### src/rtl/forward_scoreboard.sv
// Register scoreboard and forwarding selector: pending-result counters raise a combinational decode stall, and each operand gets a forward source.
// A count holds the decode-visible busy cycles that remain; the issue cycle counts as the first cycle of the latency.
module forward_scoreboard #(
  parameter int NREG   = 32,
  parameter int AW     = $clog2(NREG),
  parameter int NSTAGE = 3,
  parameter int MAXLAT = 3,
  parameter int LW     = $clog2(MAXLAT + 1),
  parameter int SW     = $clog2(NSTAGE + 1)
) (
  input  logic                 CLK,
  input  logic                 nRST,
  input  logic                 issue_valid,
  input  logic                 issue_wr,
  input  logic [AW-1:0]        issue_rd,
  input  logic [LW-1:0]        issue_lat,
  input  logic [AW-1:0]        id_rs,
  input  logic [AW-1:0]        id_rt,
  input  logic [NSTAGE-1:0]    stage_wr,
  input  logic [NSTAGE*AW-1:0] stage_rd,
  input  logic                 flush,
  input  logic                 stat_clr,
  output logic                 stall,
  output logic [SW-1:0]        fwd_rs,
  output logic [SW-1:0]        fwd_rt,
  output logic [AW:0]          pend_cnt,
  output logic [31:0]          stall_cycles
);

  logic [LW-1:0] cnt_q [NREG];
  logic [LW-1:0] cnt_d [NREG];
  logic [AW:0]   pend_q, pend_d;
  logic [31:0]   stall_cycles_q, stall_cycles_d;
  logic [31:0]   lat_ext;
  logic [LW-1:0] lat_sat;
  logic          issue_acc;

  always_comb begin
    stall = 1'b0;
    if ((id_rs != '0) && (cnt_q[id_rs] != '0)) stall = 1'b1;
    if ((id_rt != '0) && (cnt_q[id_rt] != '0)) stall = 1'b1;
  end

  always_comb begin
    lat_ext = 32'(issue_lat);
    lat_sat = issue_lat;
    if (lat_ext > 32'(MAXLAT)) lat_sat = LW'(MAXLAT);
  end

  assign issue_acc = issue_valid & issue_wr & ~stall & (issue_rd != '0) & (lat_sat != '0);

  always_comb begin
    pend_d = '0;
    for (int r = 0; r < NREG; r++) begin
      cnt_d[r] = '0;
      if (r == 0 || flush) begin
        cnt_d[r] = '0;
      end else if (issue_acc && (issue_rd == AW'(r))) begin
        // A younger writer always overwrites an older pending count (WAW).
        cnt_d[r] = lat_sat - LW'(1);
      end else if (cnt_q[r] != '0) begin
        cnt_d[r] = cnt_q[r] - LW'(1);
      end
      pend_d = pend_d + (AW+1)'(cnt_d[r] != '0);
    end
  end

  always_comb begin
    stall_cycles_d = stall_cycles_q;
    if (stat_clr) begin
      stall_cycles_d = '0;
    end else if (stall && (stall_cycles_q != '1)) begin
      stall_cycles_d = stall_cycles_q + 32'd1;
    end
  end

  // Walk from the oldest stage down so the youngest matching stage wins.
  always_comb begin
    fwd_rs = '0;
    fwd_rt = '0;
    for (int k = NSTAGE - 1; k >= 0; k--) begin
      if (stage_wr[k] && (stage_rd[k*AW +: AW] == id_rs)) fwd_rs = SW'(k + 1);
      if (stage_wr[k] && (stage_rd[k*AW +: AW] == id_rt)) fwd_rt = SW'(k + 1);
    end
    if (id_rs == '0) fwd_rs = '0;
    if (id_rt == '0) fwd_rt = '0;
  end

  always_ff @(posedge CLK) begin
    if (!nRST) begin
      cnt_q          <= '{default: '0};
      pend_q         <= '0;
      stall_cycles_q <= '0;
    end else begin
      cnt_q          <= cnt_d;
      pend_q         <= pend_d;
      stall_cycles_q <= stall_cycles_d;
    end
  end

  assign pend_cnt     = pend_q;
  assign stall_cycles = stall_cycles_q;

endmodule
### config.mk
export PLATFORM = asap7
export DESIGN_NAME = forward_scoreboard
export DESIGN_NICKNAME = d
export VERILOG_FILES = /design/src/rtl/forward_scoreboard.sv
export SDC_FILE = /design/constraint.sdc
export NUM_CORES = 1
export LEC_CHECK = 0
export ABC_AREA = 1
export BUFFER_PORTS_ARGS = -buffer_cell BUFx2_ASAP7_75t_R
export CAP_MARGIN = 20
export CORE_MARGIN = 1.2
export CORE_UTILIZATION = 26
export CORNER = BC
export CTS_CLUSTER_DIAMETER = 25
export CTS_CLUSTER_SIZE = 24
export DETAILED_ROUTE_END_ITERATION = 8
export RECOVER_POWER = 100
export SLEW_MARGIN = 0
export SYNTH_ARGS = -nofsm -noshare
export SYNTH_HDL_FRONTEND = slang
export SYNTH_SLANG_ARGS = --single-unit
### constraint.sdc
# times in ps, capacitances in fF
create_clock -name CLK -period 783 [get_ports CLK]
set_input_delay 156.6 -clock CLK [delete_from_list [all_inputs] [get_ports CLK]]
set_output_delay 156.6 -clock CLK [all_outputs]
set_load 10 [all_outputs]
# [Yosys cells after proc, flatten, opt, wreduce, memory -nomap -nowiden]
# Cells that the tools add are included.
[word_totals] ff_bits=100 inputBits=41 elab_cells=364 out_inout_bits=43
[classes] order_cmp=2 n_eq_ne=38 addsub=63 bitwise_logic=8 reduce_logical=111 mux=109
[ops] cell="two-way mux 2 bit" count=105
[ops] cell="adder 6 x 1 -> 6 bit" count=25
[ops] cell="nonzero test 2 bit" count=65
[ops] cell="equality test 5 bit (second input constant)" count=16
[ops] cell="subtractor 2 x 1 -> 2 bit (second input constant)" count=32
[ops] cell="equality test 5 x 4 -> 1 bit (second input constant)" count=8
[ops] cell="logical AND 1 bit" count=40
[ops] cell="adder 32 x 1 -> 32 bit (second input constant)" count=1
[ops] cell="!= test 32 bit (second input constant)" count=1
[ops] cell="equality test 5 bit" count=6
[ops] cell="binary-select mux 2 bit (select 5 bit)" count=2
[ops] cell="equality test 5 x 3 -> 1 bit (second input constant)" count=4
[ops] cell="nonzero test 5 bit" count=3
[ops] cell=">= comparator 6 bit (second input constant)" count=2
[ops] cell="NOT 5 -> 6 bit" count=2
[ops] cell="equality test 5 x 2 -> 1 bit (second input constant)" count=2
[ops] cell="logical NOT 5 bit" count=2
[ops] cell="adder 5 x 1 -> 6 bit" count=1
[ops] cell="adder 4 x 1 -> 5 bit" count=1
[ops] cell="equality test 5 x 1 -> 1 bit (second input constant)" count=1
[ops] cell="adder 3 x 1 -> 4 bit" count=1
[ops] cell="AND 1 bit" count=4
[ops] cell="adder 2 x 1 -> 3 bit" count=1
[ops] cell="adder 1 x 1 -> 2 bit" count=1
[ops] cell="other kinds (3)" count=5

# [Logic depth before layout (Yosys ltp)]
# Gate-level depths: netlist of the first run.
[depth] depth_word=46 ltp_mapped=34 mapped_depth_nobuf=32

# [Worst setup path after synthesis of the first run]
# No wires, ideal clock.
[synth_path] path_type="in2reg" from="input port id_rt[2]" to="register pend_q[2] (netlist: pend_cnt[2])" path_buffers=2 required_time_ps=767.9 cell_stages=32 slack_ps=5.8 arrival_time_ps=762.1 setup_time_ps=15.1 cell_sequence="BUFx4f -> INVx2 -> NAND2x1 -> AOI21x1 -> NAND2x1 -> NOR2x1 -> NOR2x2 -> AOI21x1 -> NOR2x1 -> NOR3x2 -> NAND2x1 -> BUFx3 -> OAI21x1 -> NAND2x1 -> AOI21x1 -> FAx1 -> INVx1 -> FAx1 -> INVx1 -> FAx1 -> INVx1 -> FAx1 -> INVx1 -> FAx1 -> INVx1 -> FAx1 -> INVx1 -> FAx1 -> INVx1 -> FAx1 -> FAx1 -> AND2x2"
[synth_via] elab_chain_cells=45 elab_cells_between_ends=166 classes_between="add/sub (30); mux (66); bitwise (5); reduce/logical (65)"
[synth_rtl] element="start: declaration" line="18" text="input logic [AW-1:0] id_rt,"
[synth_rtl] element="NOT 5 -> 6 bit (implied by the code)" line="41" text="if ((id_rt != '0) && (cnt_q[id_rt] != '0)) stall = 1'b1;"
[synth_rtl] element="binary-select mux 2 bit (select 5 bit)" line="41"
[synth_rtl] element="two-way mux 2 bit (implied by the code) (2 in a row)" line="41"
[synth_rtl] element="nonzero test 2 bit" line="41"
[synth_rtl] element="logical AND 1 bit (*)" line="41"
[synth_rtl] element="two-way mux 1 bit (*)" line="41"
[synth_rtl] element="NOT 1 bit (*)" line="50" text="assign issue_acc = issue_valid & issue_wr & ~stall & (issue_rd != '0) & (lat_sat != '0);"
[synth_rtl] element="AND 1 bit (*) (3 in a row)" line="50"
[synth_rtl] element="[4 not listed]"
[synth_rtl] element="adder 1 x 1 -> 2 bit" line="64" text="pend_d = pend_d + (AW+1)'(cnt_d[r] != '0);"
[synth_rtl] element="adder 2 x 1 -> 3 bit" line="64"
[synth_rtl] element="adder 3 x 1 -> 4 bit" line="64"
[synth_rtl] element="adder 4 x 1 -> 5 bit" line="64"
[synth_rtl] element="adder 5 x 1 -> 6 bit" line="64"
[synth_rtl] element="adder 6 x 1 -> 6 bit (24 in a row)" line="64"
[synth_rtl] element="adder 6 x 1 -> 6 bit (*)" line="64"
[synth_rtl] element="named net pend_d[2]" line="32" text="logic [AW:0] pend_q, pend_d;"
[synth_rtl] element="end signal: assignment" line="96" text="pend_q <= pend_d;"
[synth_rtl] element="end: declaration" line="32"
# Mark *: on every way through the listed nets, which the timed path passes. The rest lies on a longest branch. The select of a mux whose other input is x is not followed.
# A chain may end at the register's enable or synchronous reset.

# [Final worst setup path of the first run]
[layout_path] from="input port id_rs[0]" to="register pend_q[4] (netlist: pend_cnt[4])"
[layout_via] elab_chain_cells=46 elab_cells_between_ends=167 classes_between="add/sub (30); mux (67); bitwise (5); reduce/logical (65)"
[layout_rtl] element="start: declaration" line="17" text="input logic [AW-1:0] id_rs,"
[layout_rtl] element="NOT 5 -> 6 bit (implied by the code)" line="40" text="if ((id_rs != '0) && (cnt_q[id_rs] != '0)) stall = 1'b1;"
[layout_rtl] element="binary-select mux 2 bit (select 5 bit)" line="40"
[layout_rtl] element="two-way mux 2 bit (implied by the code) (2 in a row)" line="40"
[layout_rtl] element="nonzero test 2 bit" line="40"
[layout_rtl] element="logical AND 1 bit (*)" line="40"
[layout_rtl] element="two-way mux 1 bit (*)" line="40"
[layout_rtl] element="two-way mux 1 bit (*)" line="41"
[layout_rtl] element="NOT 1 bit (*)" line="50"
[layout_rtl] element="[6 not listed]"
[layout_rtl] element="nonzero test 2 bit" line="64"
[layout_rtl] element="adder 1 x 1 -> 2 bit" line="64"
[layout_rtl] element="adder 2 x 1 -> 3 bit" line="64"
[layout_rtl] element="adder 3 x 1 -> 4 bit" line="64"
[layout_rtl] element="adder 4 x 1 -> 5 bit" line="64"
[layout_rtl] element="adder 5 x 1 -> 6 bit" line="64"
[layout_rtl] element="adder 6 x 1 -> 6 bit (24 in a row)" line="64"
[layout_rtl] element="adder 6 x 1 -> 6 bit (*)" line="64"
# Every way passes the cells marked *; elsewhere a longest branch is shown, timed or not. The select of a mux whose other input is x is not followed.

==> results of run 1 <==
where the power goes:
| group | leakage (nW) | total (W) | internal [W] | switching, W |
|---|---|---|---|---|
| Clock | 2.84 | 0.000179 | 0.0000932 | 0.0000856 |
| Sequential | 16.3 | 0.000191 | 0.000190 | 0.000000389 |
| Combinational | 89.4 | 0.0000982 | 0.0000332 | 0.0000650 |
worst max-delay path by stage:
stage	to	slack, ps	cells after the start
after floorplan	pend_cnt[2]$_SDFF_PN0_	6	32
after global placement	pend_cnt[2]$_SDFF_PN0_	-41	31
after detailed placement	pend_cnt[2]$_SDFF_PN0_	-44	31
after CTS	pend_cnt[4]$_SDFF_PN0_	7	33
after global routing	pend_cnt[4]$_SDFF_PN0_	-8	34
final	pend_cnt[4]$_SDFF_PN0_	16	33
registers in the layout, summed over array words and instances (netlist names):
name,flops
pend_cnt,5
stall_cycles,32
cnt_q,62
through the flow:
stage               hold slack [ps]  power (W)  setup slack (ps)  std cells
CTS                            43.7   0.000469              7.25       1617
finish                         43.2   0.000468              15.6       1628
global placement               43.0   0.000293             -41.1       1601
floorplan                      41.0   0.000272              5.82       1297
global route                   45.1   0.000481             -7.88       1628
detailed placement             43.4   0.000293             -43.6       1601
timing repair:
action	in CTS	in global routing
resized for setup	0	30
endpoints found under the setup margin	0	3
setup buffers	0	11
cell usage after synthesis, drive strengths merged, types with 31 or more instances:
cell    instances  area, sq um
XOR2           31         4.97
AND2           43         3.76
AOI21          63         7.35
OAI21         102         11.9
NAND3          64         10.4
AND3           45         3.94
NAND2         219         19.4
NOR2          135         12.2
NOR3           63         10.2
INV           261         11.5
BUF            57         5.31
DFFHQN         99         28.9
cells by family (layout without fill, tap and decap cells):
kind of cell,Yosys count,after routing
compound gates,217,217
xor+xnor,40,40
fa+ha+maj,26,26
buf+inv,318,477
flops,99,99
other cells,1,1
simple gates,596,596
routing by layer:
metal	vias up	share of wire [%]	global-route usage (%)
M6	0	0	0
M4	50	7.1	1.50
M7	-	0	0
M5	0	2.1	1.20
M2	5766	42	14.4
M1	4269	-	-
M3	416	49	12.4
layout make-up:
cell class,instances,area [sq um],area share (%)
tie cells,1,0.0437,0.0262
clock inverters,5,1.28,0.767
clock buffers,11,2.45,1.46
repair buffers,200,17.7,10.6
inverters,261,11.6,6.93
multi-input cells,879,100,60.0
well taps,172,5.02,3.00
flip-flops and latches,99,28.9,17.3
layout by cell type, fill, tap and decap left out, types with 21 or more instances in the layout:
| master | n |
|---|---|
| AND2x2 | 43 |
| AND3x1 | 45 |
| AOI21x1 | 63 |
| BUFx2 | 78 |
| BUFx3 | 99 |
| DFFHQNx1 | 99 |
| FAx1 | 24 |
| INVx1 | 252 |
| NAND2x1 | 215 |
| NAND3x1 | 55 |
| NOR2x1 | 127 |
| NOR3x1 | 62 |
| OA21x2 | 21 |
| OAI21x1 | 102 |
| XOR2x2 | 31 |
critical path, delay by kind of cell:
kind	cells	cell delay [ps]
AO/OA/AOI/OAI	4	51
adder cells (fa/ha/maj)	9	293
buffers and inverters	9	133
AND/OR/NAND/NOR	11	157
==> results_dict.tcl, run 1 <==
set metrics [dict create \
    wl_um 3330 \
    crit_path_start_kind "input port" \
    finish.utilization_pct 30.6 \
    tightestPinTransition_ps 167 \
    drc 0 \
    synth_comb_area_leader "simple AND/OR/NAND/NOR gates" \
    clk_path_buf_depth 2 \
    status "complete, no violations" \
    hpwlAfterDp_um 2680 \
    clkSinkCount 99 \
    n_antenna_cell 0 \
    port_buffers 82 \
    setup_viol 0 \
    firstDrtPassIters 3 \
    cts_buffers 9 \
    initial_core_util_pct 26.5 \
    hold_depth 1 \
    insertion_delay_ps 46 \
    syn_nets 1362 \
    crit_path_max_incr_delay_ps 58 \
    period_needed_ps 767 \
    gp_congestion 0.588 \
    slew_headroom_pct 47.9 \
    die-area_sq_um 676 \
    p_leak_nw 109 \
    die_y_um 26.0 \
    area_growth_pct 15.4 \
    core_area_sq_um 547 \
    synth_compound_area_share_pct 17.2 \
    cts_htree_levels 3 \
    first_global_vias 10100 \
    tns_ps 0 \
    grt_overflow 0 \
    r2r-start "cnt_q[6]$_SDFF_PN0_" \
    layout-drive-gt1-share_pct 25.1 \
    cts_root_buf "BUFx8" \
    finalInstanceArea_sq_um 167 \
    track_usage_pct 6.10 \
    fin_skew_ps 4.30 \
    worst_path_most_repeated_cell "FAx1" \
    grt_start_max_net_pins 52 \
    reg2reg_depth 31 \
    critPathLaunch "id_rs[0]" \
    critPathMaxFanout 8 \
    ys.flop_type "DFFHQNx1" \
    wl_m3_um 1630 \
    clkSlewWorstSetupHoldPaths_ps 17 \
    cp.arrival_ps 800 \
    min_path_type "register to register" \
    async_flop_share_pct 0 \
    routed-wl-m4_um 235 \
    reg2reg_slack_ps 92 \
    antenna_left 0 \
    cts_hold_buf 0 \
    die_w_um 26.0 \
    nets 1516 \
    ios 84 \
    cts_tree "done" \
    hold_start "stall_cycles[15]$_SDFFE_PP0P_" \
    yosys.area_share.adder_pct 3.56 \
    wire_per_inst_um 2.05 \
    yosysUniqueCellTypes 39 \
    dr_total_vias 10500 \
    synth_simple_gate_area_share_pct 43.2 \
    synth_seq_area_share_pct 19.9 \
    grt_pass1_wl_um 5260 \
    synth_xor_area_share_pct 4.43 \
    yosysWarnings 1 \
    fmax_mhz 1300 \
    drv_slew 0 \
    cpMaxStageDelayCell "FAx1" \
    finalHoldViolCount 0 \
    ys_seq_elements 99 \
    rsz0062_at_grt "true" \
    worstSetupPathType "input port to register" \
    drtIter0Drc 147 \
    power_density_nw_per_um2 2800 \
    m2_length_um 1400 \
    nFillCells 2460 \
    viasPerCell 6.45 \
    irDropWorstVdd_uv 1090 \
    cap_viol_max_count 0 \
    num_rows 86 \
    dpl_cell_area_sq_um 161 \
    postSynthCellCount 1297 \
    min_period_over_period_pct 98.0 \
    syn_area_sq_um 145 \
    crit_path_end_kind "register" \
    whs_endpoint "stall_cycles[15]$_SDFFE_PP0P_" \
    r2r_end "pend_cnt[4]$_SDFF_PN0_" \
    syn-mean-instance-area_sq_um 0.112 \
    crit_required_ps 815 \
]
(Power assumes the default switching activity.)
==> inputs of run 2 (changes only) <==
--- a/config.mk
+++ b/config.mk
@@ -6,11 +6,12 @@
 export NUM_CORES = 1
 export LEC_CHECK = 0
 export ABC_AREA = 1
-export BUFFER_PORTS_ARGS = -buffer_cell BUFx2_ASAP7_75t_R
+export BUFFER_PORTS_ARGS = -buffer_cell BUFx4_ASAP7_75t_R
 export CAP_MARGIN = 20
 export CORE_MARGIN = 1.2
 export CORE_UTILIZATION = 26
 export CORNER = BC
+export CTS_BUF_LIST = BUFx16f_ASAP7_75t_R
 export CTS_CLUSTER_DIAMETER = 25
 export CTS_CLUSTER_SIZE = 24
 export DETAILED_ROUTE_END_ITERATION = 8
==> results_dict.tcl, run 2 (synthesis results as in run 1) <==
set metrics [dict create \
    gp_congestion 0.584 \
    fmax_mhz 1300 \
    port_buffers 82 \
    largest_register_ffs 62 \
    totalPowerFinal_w 0.000524 \
    crit_required_ps 810 \
    cp.arrival_ps 800 \
    core_area_sq_um 547 \
    area_growth_pct 18.3 \
    multi_input_area_sq_um 100 \
    clk_path_buf_depth 2 \
    die-area_sq_um 676 \
    layout_setup_ws_ps 10.9 \
    clkSinkCount 99 \
    slew_headroom_pct 45.6 \
    fin_skew_ps 5.58 \
    crit_path_start_kind "input port" \
    grt_util_m2_pct 14.6 \
    first_global_vias 10100 \
    grt_pass1_wl_um 5240 \
    cts_buffers 9 \
    viasPerCell 6.46 \
    n_antenna_cell 0 \
    tightestPinTransition_ps 174 \
    grtUsagem4_pct 1.42 \
    num_rows 86 \
    tns_ps 0 \
    cpMaxStageDelayCell "FAx1" \
    layout-drive-gt1-share_pct 26.0 \
    rsz0062_at_grt "true" \
    initial_core_util_pct 26.5 \
    irDropWorstVdd_uv 1580 \
    cts_root_buf "BUFx16f" \
    grtUsagem3_pct 12.4 \
    setup_viol 0 \
    ios 84 \
    die_w_um 26.0 \
    hpwlAfterDp_um 2730 \
    dr_total_vias 10700 \
    top_usage_layer "M2" \
    p_leak_nw 114 \
    worstSetupPathType "input port to register" \
    cp_num_buf_inv 10 \
    seq_area_sq_um 28.9 \
    power_density_nw_per_um2 3060 \
    period_needed_ps 772 \
    cts_hold_buf 0 \
    drc 0 \
    insertion_delay_ps 44 \
    dp_slack_ps -46.6 \
    nets 1539 \
    track_usage_pct 6.13 \
    final_cell_mix "INVx1, NAND2x1, NOR2x1, BUFx3, OAI21x1" \
    worst_path_most_repeated_cell "FAx1" \
    min_period_over_period_pct 98.6 \
    grt_overflow 0 \
    nFillCells 2518 \
    cts_htree_levels 3 \
    status "complete, no violations" \
    drv_slew 0 \
    drtIter0Drc 132 \
    final_common_cell "INVx1" \
    wl_um 3370 \
    firstDrtPassIters 4 \
    die_y_um 26.0 \
    grt_start_max_net_pins 53 \
    crit_path_max_incr_delay_ps 61 \
    finalHoldViolCount 0 \
    crit_path_end_kind "register" \
    crit_family "adder cells" \
    critPathMaxFanout 8 \
    regMostFlops "cnt_q" \
    antenna_left 0 \
    cap_viol_max_count 0 \
    wire_per_inst_um 2.04 \
    clkSlewWorstSetupHoldPaths_ps 12 \
    cts_tree "done" \
    min_path_type "register to register" \
]
==> run 2: cell types whose count changed in the layout (fill, tap and decap cells not counted), moves of 3 or more <==
cell     delta
BUFx2      -41
BUFx16f    +11
BUFx8       -9
BUFx4      +41
BUFx3      +24
NAND3x2     -4
INVx2       -3
NAND3x1     +4
==> run 2: report_power, final <==
part           total [W]  internal (W)  switching (W)
Clock           0.000228      0.000134      0.0000945
Sequential      0.000192      0.000192    0.000000395
Combinational   0.000104     0.0000386      0.0000654
Total           0.000524      0.000364       0.000160
==> run 2: final timing paths <==
kind	startpoint	to	slack [ps]	cells past startpoint
worst min register to register	stall_cycles[15]$_SDFFE_PP0P_	stall_cycles[15]$_SDFFE_PP0P_	44	1
worst max register to register	cnt_q[17]$_SDFF_PN0_	pend_cnt[4]$_SDFF_PN0_	93	31
worst max-delay path	id_rt[0]	pend_cnt[4]$_SDFF_PN0_	11	33
worst min-delay path	stall_cycles[15]$_SDFFE_PP0P_	stall_cycles[15]$_SDFFE_PP0P_	44	1
==> run 2: final cells by class <==
cell class	count	share of cell area, %
clock inverters	5	0.706
well taps	172	2.93
multi-input cells	879	58.3
flip-flops and latches	99	16.8
repair buffers	223	12.3
tie cells	1	0.0255
clock buffers	11	2.06
inverters	261	6.77
==> run 2: worst reg2reg max path: cells and delay by family (launching register included) <==
kind / cells / stage delay (ps)
flip-flops: 1 / 45
AND/OR/NAND/NOR: 10 / 155
adder cells (fa/ha/maj): 9 / 301
AO/OA/AOI/OAI: 4 / 48
buffers and inverters: 8 / 129
==> run 2: routing by layer <==
| metal | wire length [um] | vias up |
|---|---|---|
| M7 | 0 | - |
| M6 | 0 | 0 |
| M5 | 68 | 0 |
| M4 | 224 | 58 |
| M3 | 1620 | 429 |
| M2 | 1460 | 5863 |
| M1 | - | 4322 |
==> run 2: repair_timing <==
item | in CTS | in global routing
endpoints found under the hold margin | 0 | 0
gates resized for setup | 0 | 30
setup buffers | 0 | 12
setup endpoints to repair | 0 | 4
==> run 2: stage by stage <==
step / area [sq um] / std cells / hold WS [ps] / utilization [%]
5_1_grt: 171 / 1651 / 45.5 / 31.4
4_1_cts: 170 / 1638 / 44.2 / 31.0
3_5_place_dp: 165 / 1622 / 44.0 / 30.2
2_1_floorplan: 145 / 1297 / 41.0 / -
6_report: 171 / 1651 / 44.1 / 31.4
3_3_place_gp: 165 / 1622 / 43.4 / 30.2
